### config.mk
export PLATFORM = asap7
export DESIGN_NAME = serial_subtractor
export DESIGN_NICKNAME = d
export VERILOG_FILES = /design/src/rtl/serial_subtractor.sv
export SDC_FILE = /design/constraint.sdc
export NUM_CORES = 1
export LEC_CHECK = 0
export ABC_CLOCK_PERIOD_IN_PS = 460
export BUFFER_PORTS_ARGS = -buffer_cell BUFx2_ASAP7_75t_R
export CAP_MARGIN = 20
export CORE_MARGIN = 1
export CORE_UTILIZATION = 30
export CORNER = TC
export DETAILED_ROUTE_END_ITERATION = 6
export HOLD_SLACK_MARGIN = 3.0
export PLACE_DENSITY = 0.6
export SLEW_MARGIN = 20
export SYNTH_ARGS = -nofsm -noshare
export SYNTH_HDL_FRONTEND = slang
export SYNTH_SLANG_ARGS = --single-unit
### constraint.sdc
# times in ps, capacitances in fF
create_clock -name clk -period 460 [get_ports clk]
set_input_delay 23 -clock clk [delete_from_list [all_inputs] [get_ports clk]]
set_output_delay 23 -clock clk [all_outputs]
set_load 2 [all_outputs]
### src/rtl/serial_subtractor.sv
// serial_subtractor: digit-serial a - b - bw_in.
// One DIGIT-wide slice is retired per clock through a registered borrow chain.
// The public outputs (diff, bw_out, ovf) are written only when the last digit
// retires, so partial results never appear on them. start/busy/done handshake
// supports back-to-back operation with one op every N+1 cycles.
module serial_subtractor #(
  parameter int WIDTH = 8,
  parameter int DIGIT = 2
) (
  input  logic             clk,
  input  logic             rst,
  input  logic             start,
  input  logic [WIDTH-1:0] a,
  input  logic [WIDTH-1:0] b,
  input  logic             bw_in,
  output logic [WIDTH-1:0] diff,
  output logic             bw_out,
  output logic             ovf,
  output logic             busy,
  output logic             done
);

  localparam int N  = WIDTH / DIGIT;
  localparam int CW = (N > 1) ? $clog2(N) : 1;
  localparam logic [CW-1:0] LAST_DIGIT = CW'(N - 1);

  typedef enum logic [1:0] {
    S_IDLE = 2'd0,
    S_RUN  = 2'd1,
    S_DONE = 2'd2
  } state_t;

  state_t           state_q, state_d;
  logic [CW-1:0]    cnt_q, cnt_d;
  logic [WIDTH-1:0] a_q, a_d;
  logic [WIDTH-1:0] b_q, b_d;
  logic             borrow_q, borrow_d;
  logic [WIDTH-1:0] diff_q, diff_d;
  logic             bw_out_q, bw_out_d;
  logic             ovf_q, ovf_d;
  logic             busy_q, busy_d;
  logic             done_q, done_d;

  // Operands viewed as digit arrays; shadow holds the partial result per digit.
  logic [DIGIT-1:0] a_dig    [N];
  logic [DIGIT-1:0] b_dig    [N];
  logic [DIGIT-1:0] shadow_q [N];
  logic [DIGIT-1:0] shadow_d [N];
  logic [WIDTH-1:0] shadow_flat;
  logic [DIGIT:0]   dig_sum;
  logic             dig_bw;

  generate
    for (genvar gi = 0; gi < N; gi++) begin : g_dig
      assign a_dig[gi] = a_q[gi*DIGIT +: DIGIT];
      assign b_dig[gi] = b_q[gi*DIGIT +: DIGIT];
      // Flattened next-shadow: on the final digit edge this already includes
      // the digit being retired, so it is the complete result.
      assign shadow_flat[gi*DIGIT +: DIGIT] = shadow_d[gi];
    end
  endgenerate

  // Digit datapath: one DIGIT-wide subtract with borrow; top bit is borrow-out.
  always_comb begin
    dig_sum  = {1'b0, a_dig[cnt_q]} - {1'b0, b_dig[cnt_q]} - {{DIGIT{1'b0}}, borrow_q};
    dig_bw   = dig_sum[DIGIT];
    shadow_d = shadow_q;
    if (state_q == S_RUN) begin
      shadow_d[cnt_q] = dig_sum[DIGIT-1:0];
    end
  end

  // Control: next-state, operand capture and result publication.
  always_comb begin
    state_d  = state_q;
    cnt_d    = cnt_q;
    a_d      = a_q;
    b_d      = b_q;
    borrow_d = borrow_q;
    diff_d   = diff_q;
    bw_out_d = bw_out_q;
    ovf_d    = ovf_q;
    busy_d   = busy_q;
    done_d   = 1'b0;
    case (state_q)
      S_IDLE, S_DONE: begin
        if (start) begin
          state_d  = S_RUN;
          a_d      = a;
          b_d      = b;
          borrow_d = bw_in;
          cnt_d    = '0;
          busy_d   = 1'b1;
        end else begin
          state_d  = S_IDLE;
        end
      end
      S_RUN: begin
        borrow_d = dig_bw;
        cnt_d    = cnt_q + CW'(1);
        if (cnt_q == LAST_DIGIT) begin
          state_d  = S_DONE;
          diff_d   = shadow_flat;
          bw_out_d = dig_bw;
          ovf_d    = (a_q[WIDTH-1] != b_q[WIDTH-1]) &&
                     (shadow_flat[WIDTH-1] != a_q[WIDTH-1]);
          busy_d   = 1'b0;
          done_d   = 1'b1;
        end
      end
      default: begin
        state_d = S_IDLE;
        busy_d  = 1'b0;
      end
    endcase
  end

  // State and output registers; reset discards any in-flight operation.
  always_ff @(posedge clk or posedge rst) begin
    if (rst) begin
      state_q  <= S_IDLE;
      cnt_q    <= '0;
      a_q      <= '0;
      b_q      <= '0;
      borrow_q <= 1'b0;
      diff_q   <= '0;
      bw_out_q <= 1'b0;
      ovf_q    <= 1'b0;
      busy_q   <= 1'b0;
      done_q   <= 1'b0;
      for (int i = 0; i < N; i++) begin
        shadow_q[i] <= '0;
      end
    end else begin
      state_q  <= state_d;
      cnt_q    <= cnt_d;
      a_q      <= a_d;
      b_q      <= b_d;
      borrow_q <= borrow_d;
      diff_q   <= diff_d;
      bw_out_q <= bw_out_d;
      ovf_q    <= ovf_d;
      busy_q   <= busy_d;
      done_q   <= done_d;
      shadow_q <= shadow_d;
    end
  end

  assign diff   = diff_q;
  assign bw_out = bw_out_q;
  assign ovf    = ovf_q;
  assign busy   = busy_q;
  assign done   = done_q;

endmodule

## Word-level counts from Yosys, hierarchy flattened

Index checks and enable logic that the tools add are counted.
Widths: inputs -> output; s select.

- Add/subtract/negate cells: 3
- Order comparisons: 2
- Equality and inequality tests: 7
- Muxes and demuxes: 22
- Bitwise logic cells: 1
- Reductions and logical operators: 9

Operators by type and width:

| kind | count |
|---|---|
| $mux 2 | 7 |
| $bmux 2 s2 | 2 |
| $bwmux 8 | 1 |
| $mux 8 | 1 |
| $pmux 2 s2 | 2 |
| $reduce_and 2->1 | 4 |
| $mux 1 | 6 |
| $demux 2 s2 | 1 |
| $eq 2x2->1 const B | 2 |
| $pmux 1 s2 | 2 |
| $ge 3x3->1 const B | 1 |
| $lt 3x1->1 const B | 1 |
| $not 2->3 | 1 |
| $sub 2x2->3 | 1 |
| $sub 3x1->3 | 1 |
| $add 2x1->2 const B | 1 |
| $eq 2x1->1 const B | 1 |
| $logic_and 1x1->1 | 2 |
| $logic_not 2->1 | 1 |
| $ne 1x1->1 | 2 |
| $ne 2x1->1 const B | 1 |
| $ne 2x2->1 const B | 1 |
| $reduce_bool 2->1 | 1 |
| $reduce_or 2->1 | 1 |

- Register bits: 41
- Bits of input ports: 20
- Output and inout port bits: 12
- Word-level logic and storage cells: 58

## Depth between registers and ports, before layout

Gate-level depths: netlist of run 1.

- Word-level depth: 10
- Mapped depth: 10
- Mapped depth without buffers: 9

## Worst setup path after synthesis of run 1

Ideal clock, no wire load.

- Path kind: register to register
- Start: reg cnt_q[1]
- End: reg shadow_q[3] in the netlist's numbering
- Arrival: 359.2 ps
- Required time: 433.2 ps
- Slack: 74.1 ps
- Cell stages (with the launch flop): 11
- Path buffers: 1
- Period minus slack after synthesis: 385.9 ps
- Cell sequence: DFFASRHQNx1 BUFx2 OR2x2 OAI21x1 AO21x1 FAx1 INVx1 FAx1 INVx1 OR5x1 OAI21x1

RTL lines:

| item | line | RTL |
|---|---|---|
| start: declaration | 34 | `logic [CW-1:0] cnt_q, cnt_d;` |
| start signal: assignment | 136 | `cnt_q <= cnt_d;` |
| end signal: assignment | 145 | `shadow_q <= shadow_d;` |
| end: declaration | 47 | `logic [DIGIT-1:0] shadow_q [N];` |

==> results.sh, run 1 <==
export IMPL_multi_input_area_um2=11.4
export IMPL_dieArea_um2=139
export IMPL_yosys_warnings=1
export IMPL_fin_cells=368
export IMPL_syn_to_final_growth_pct=29.6
export IMPL_fin_worst_skew_ps=5.18
export IMPL_cts_buffer_depth=2
export IMPL_postCtsSetupRepairBufs=0
export IMPL_status="completed"
export IMPL_grt_pass1_wl_um=886
export IMPL_cts_inserted_buffers=5
export IMPL_hpwl_um=355
export IMPL_yosysSeqAreaShare_pct=51.2
export IMPL_port_buffer_count=31
export IMPL_seq_area_um2=14.8
export IMPL_place_inst=327
export IMPL_routed_wl_um=507
export IMPL_synth_area_um2=28.9
export IMPL_finalCritPeriodShare_pct=92.0
export IMPL_relSlewSlack_pct=55.6
export IMPL_setup_viol_count_final=0
export IMPL_gp_congestion=0.564
export IMPL_max_freq_ghz=2.36
export IMPL_clock_sinks=39
export IMPL_critical_path_required_ps=493
export IMPL_fin_area_um2=37.4
export IMPL_min_path_type="input pin to async pin"
export IMPL_cp_max_fo=14
export IMPL_grt_setup_unrepaired="false"
export IMPL_h_tree_depth=2
export IMPL_synthCells=194
export IMPL_critical_path_startpoint_type="flop"
export IMPL_irDropWorstVdd_mv=3.12
export IMPL_drcViolationCount=0
export IMPL_tns_ps=0
export IMPL_ant_nets=0
export IMPL_yosys_area_top_type_share_pct=51.2
export IMPL_io_pins=32
export IMPL_drt_first_pass_iters=2
export IMPL_avgSynthCellArea_um2=0.149
export IMPL_grt_pass1_vias=1996
export IMPL_placed_area_um2=34.2
export IMPL_cellPowerDensity_nw_per_um2=15200
export IMPL_drt_iter0_markers=71
export IMPL_min_period_ps=423
export IMPL_avgViaCountPerCell=5.50
export IMPL_hold_viol_final=0
export IMPL_fin_ws_ps=36.7
export IMPL_worst_pin_slew_ps=142
export IMPL_start_util_pct=30.4
export IMPL_synthTopCellsByArea="DFFASRHQNx1 51%, NAND2x1 7.0%, OA21x2 6.4%"
export IMPL_clk_pin_slew_worst_paths_ps=35
export IMPL_overflow=0
export IMPL_path_class="flop to flop"
export IMPL_clk_latency_ps=53
export IMPL_pre_cts_ws_ps=40.8
export IMPL_cts_root_buffer="BUFx2"
export IMPL_fin_nets=318
export IMPL_ys_ff_latch=39
export IMPL_dieHeight_um=11.8
export IMPL_cap_viol_max_count=0
export IMPL_tritoncts="done"
export IMPL_slew_violations=0
export IMPL_coreArea_um2=95.0
export IMPL_leakagePower_nw=22.7
export IMPL_n_fill_cell=494
export IMPL_fp_row_count=36
export IMPL_antenna_cells=0
export IMPL_endpoint_kind="flop"
export IMPL_grt_max_degree=40
export IMPL_die_w_um=11.8
export IMPL_post_cts_resize_count=0
export IMPL_holdBufCountCts=34
export IMPL_synth_top_area_cell="DFFASRHQNx1"
export IMPL_vias=2025
export IMPL_arrival_ps=457
export IMPL_synth_cell_types=30
export IMPL_globalRouteTotalUtil_pct=4.81
export IMPL_p_total_uw=570
export IMPL_wl_per_cell_um=1.38
export IMPL_drive_gt1_share_pct=37.5
[logic make-up (layout without fill, tap and decap cells)]
family | count (synthesis) | count (layout) | share of synthesized area, %
DFF | 39 | 39 | 51.2
other | 1 | 39 | 0.152
buffers and inverters | 46 | 110 | 9.09
adders and majority gates | 2 | 2 | 1.41
AOI/OAI and AO/OA | 50 | 50 | 19.9
and+or+nand+nor | 56 | 56 | 18.2
[cell type report]
cell class                 instances  share of cell area, %
timing repair buffer              70                   13.8
sequential                        39                   39.5
multi-input combinational        108                   30.5
inverter                          33                   3.98
tie                               39                   4.56
clock buffer                       7                   1.99
tap                               72                   5.61
[routing by layer]
| layer | track usage, % | routed length (um) |
|---|---|---|
| M7 | 0 | 0 |
| M3 | 9.80 | 255 |
| M2 | 10.6 | 203 |
| M6 | 0 | 0 |
| M4 | 2.09 | 35 |
| M5 | 1.11 | 12 |
[cells in the final DEF (no fill, tap or decap), types with 2 or more instances in the layout]
cell         Yosys  final
AOI21x1          9      9
OA21x2          18     18
OR5x1            2      2
NAND2x1         23     23
OR2x2            3      3
DFFASRHQNx1     39     39
FAx1             2      2
BUFx2            8     70
AND4x1          10     10
TIEHIx1          1     39
INVx1           31     31
BUFx3            3      5
OR4x1            2      2
AND5x1           4      4
OAI21x1          3      3
NOR2x1           3      3
AO31x2           2      2
AO21x1           8      8
OA211x2          6      6
AND3x1           5      5
OR3x1            2      2
[worst paths after layout]
| check | from | endpoint | slack (ps) | cells past startpoint |
|---|---|---|---|---|
| hold reg to reg | shadow_q[3] | shadow_q[3] | 56 | 1 |
| setup / recovery | cnt_q[1] | shadow_q[3] | 37 | 9 |
| hold / removal | rst | busy | 4 | 3 |
| max in group asynchronous | rst | shadow_q[6] | 425 | 3 |
| setup reg to reg | cnt_q[1] | shadow_q[3] | 37 | 9 |
| min in group clk | start | state_q[0] | 9 | 3 |
[power breakdown]
group / switching [mW] / internal (mW) / total, mW
sequential: 0.0463 / 0.174 / 0.220
clock: 0.0309 / 0.0274 / 0.0583
combinational: 0.149 / 0.142 / 0.291
total: 0.226 / 0.343 / 0.570
[worst max-delay path: stages (launching register included)]
cell and delay, ps:
DFFASRHQNx1 107, INVx1 56, OAI21x1 17, AO21x1 28
FAx1 25, INVx1 17, FAx1 62, INVx1 28
OR5x1 54, OAI21x1 10
[synthesized netlist by cell type, drive strengths merged]
master	instances
FA	2
OAI21	3
BUF	13
AO31	2
AO22	1
AO21	8
OR5	2
INV	33
OA21	18
NAND2	23
AOI22	1
NOR2	3
AND4	10
AND2	1
OA211	6
TIEHI	1
OR3	3
OR4	2
OR2	3
AOI21	9
OA31	1
AND5	4
AND3	5
DFFASRHQN	39
AO221	1
[per-stage QoR]
step	hold slack, ps	utilization [%]
2_1_floorplan	29.9	-
3_3_place_gp	50.1	36.0
3_5_place_dp	50.2	36.0
4_1_cts	4.67	39.4
5_1_grt	4.78	39.4
6_report	3.97	39.4
[sequential cells by signal (all words and copies together), names as in the netlist]
register and cells:
a_q 8, b_q 8, diff 8, shadow_q 6, cnt_q 2, state_q 2, borrow_q 1, busy 1
bw_out 1, done 1, ovf 1
No activity file was read; power rests on OpenSTA's default activity.
==> run 2: changes to the inputs <==
--- a/config.mk
+++ b/config.mk
@@ -11,6 +11,7 @@
 export CORE_MARGIN = 1
 export CORE_UTILIZATION = 30
 export CORNER = TC
+export CTS_BUF_LIST = BUFx8_ASAP7_75t_R BUFx16f_ASAP7_75t_R
 export DETAILED_ROUTE_END_ITERATION = 6
 export HOLD_SLACK_MARGIN = 3.0
 export PLACE_DENSITY = 0.6
==> run 2 against run 1 <==
Against the previous run:
- sequential power about the same
- worst hold slack lost 1.1 ps
- clock power is 32% higher
- critical path type unchanged
- largest power group unchanged
- highest routed layer unchanged
==> results.sh, run 2 (same netlist as run 1, synthesis figures left out) <==
export IMPL_power_switching_uw=227
export IMPL_path_class="flop to flop"
export IMPL_min_period_ps=417
export IMPL_antenna_cells=0
export IMPL_path_cells="INVx1 -> OAI21x1 -> AO21x1 -> FAx1 -> INVx1 -> FAx1 -> INVx1 -> OR5x1 -> OAI21x1"
export IMPL_cellPowerDensity_nw_per_um2=16100
export IMPL_critical_path_startpoint_type="flop"
export IMPL_max_stage_delay_ps=101
export IMPL_crit_top_cell="INVx1"
export IMPL_cap_viol_max_count=0
export IMPL_mostFrequentLayoutCells="47 x BUFx2, 39 x DFFASRHQNx1, 39 x TIEHIx1"
export IMPL_rrSetupSlack_ps=43
export IMPL_internal_power_uw=360
export IMPL_cts_buffer_depth=2
export IMPL_clk_latency_ps=48
export IMPL_postCtsSetupRepairBufs=0
export IMPL_vias=1956
export IMPL_slew_violations=0
export IMPL_hold_viol_final=0
export IMPL_worst_pin_slew_ps=144
export IMPL_cts_inserted_buffers=5
export IMPL_wl_per_cell_um=1.42
export IMPL_drcViolationCount=0
export IMPL_irDropWorstVdd_mv=3.45
export IMPL_layout_commonest_cell="BUFx2"
export IMPL_io_pins=32
export IMPL_min_to="state_q[0]"
export IMPL_dieArea_um2=139
export IMPL_leakagePower_nw=22.1
export IMPL_critPathTopFamily="flip-flops"
export IMPL_fp_row_count=36
export IMPL_max_freq_ghz=2.40
export IMPL_cp_buffers_inverters=3
export IMPL_clk_pin_slew_worst_paths_ps=15
export IMPL_ant_nets=0
export IMPL_fin_worst_skew_ps=2.26
export IMPL_worstRegToRegCells=9
export IMPL_drt_iter0_markers=67
export IMPL_pre_cts_ws_ps=40.8
export IMPL_relSlewSlack_pct=55.0
export IMPL_routed_wl_um=496
export IMPL_fin_ws_ps=43.1
export IMPL_globalRouteTotalUtil_pct=4.74
export IMPL_syn_to_final_growth_pct=26.3
export IMPL_min_path_type="input pin to flop"
export IMPL_switching_share_pct=38.6
export IMPL_dieHeight_um=11.8
export IMPL_hpwl_um=355
export IMPL_setup_viol_count_final=0
export IMPL_clock_sinks=39
export IMPL_worstReg2RegEnd="shadow_q[3]"
export IMPL_die_w_um=11.8
export IMPL_endpoint_kind="flop"
export IMPL_min_from="start"
export IMPL_cts_root_buffer="BUFx8"
export IMPL_grt_max_degree=40
export IMPL_pwr_share_clk_pct=13.1
export IMPL_fin_nets=300
export IMPL_worst_path_max_delay_cell="DFFASRHQNx1"
export IMPL_start_util_pct=30.4
export IMPL_critical_path_required_ps=488
export IMPL_grt_setup_unrepaired="false"
export IMPL_drive_gt1_share_pct=33.5
export IMPL_avgViaCountPerCell=5.59
export IMPL_cp_max_fo=14
export IMPL_status="completed"
export IMPL_seq_power_share_pct=37.7
export IMPL_arrival_ps=445
export IMPL_h_tree_depth=2
export IMPL_gp_congestion=0.564
export IMPL_tritoncts="done"
export IMPL_whs_ps=2.84
export IMPL_reg2reg_from="cnt_q[1]"
export IMPL_grt_pass1_vias=1886
export IMPL_overflow=0
export IMPL_drt_first_pass_iters=2
export IMPL_post_cts_resize_count=0
export IMPL_grt_pass1_wl_um=863
export IMPL_tns_ps=0
export IMPL_coreArea_um2=95.0
export IMPL_final_util_pct=38.4
export IMPL_whs_path_depth=2
export IMPL_finalCritPeriodShare_pct=90.6
export IMPL_holdBufCountCts=16
export IMPL_port_buffer_count=31
export IMPL_power_frac_comb_pct=49.2
[run 2: changes by cell type in the layout (fill, tap and decap cells not counted), sizes merged]
cell,change
BUF,-19
INV,+1
[run 2: power by group through the flow]
stage	clock [mW]	combinational, mW	sequential [mW]
after floorplan	0	0.264	0.210
after global placement	0	0.285	0.225
after detailed placement	0	0.287	0.225
after CTS	0.0784	0.290	0.222
after global routing	0.0814	0.307	0.226
final	0.0771	0.289	0.221
[run 2: layout make-up]
class / instances / area [um^2]
flip-flops and latches: 39 / 14.8
repair buffers: 52 / 3.86
fillers: 484 / 58.5
clock buffers: 6 / 1.05
well taps: 72 / 2.10
multi-input cells: 108 / 11.4
inverters: 33 / 1.49
tie cells: 39 / 1.71
clock inverters: 1 / 0.0583
[run 2: how the worst max path moves through the flow]
| stage | startpoint | endpoint | slack (ps) | depth (start not counted) |
|---|---|---|---|---|
| final | cnt_q[1] | shadow_q[3] | 43 | 9 |
| after global routing | cnt_q[1] | shadow_q[3] | 23 | 9 |
| after CTS | cnt_q[1] | shadow_q[3] | 45 | 9 |
| after detailed placement | cnt_q[1] | shadow_q[3] | 41 | 9 |
| after global placement | cnt_q[1] | shadow_q[3] | 50 | 9 |
| after floorplan | cnt_q[1] | shadow_q[3] | 74 | 10 |
[run 2: through the flow]
step                power [mW]  instance area (um^2)  cells
floorplan                0.474                  30.5    232
global placement         0.510                  34.2    327
detailed placement       0.511                  34.2    327
CTS                      0.591                  36.5    350
global route             0.614                  36.5    350
finish                   0.587                  36.5    350
[run 2: routing by layer]
metal / vias up / track usage [%] / routed length, um
M2: 1088 / 10.5 / 204
M4: 18 / 2.18 / 35
M5: 0 / 1.45 / 15
M3: 78 / 9.22 / 241
M7: - / 0 / 0
M6: 0 / 0 / 0
M1: 772 / - / -
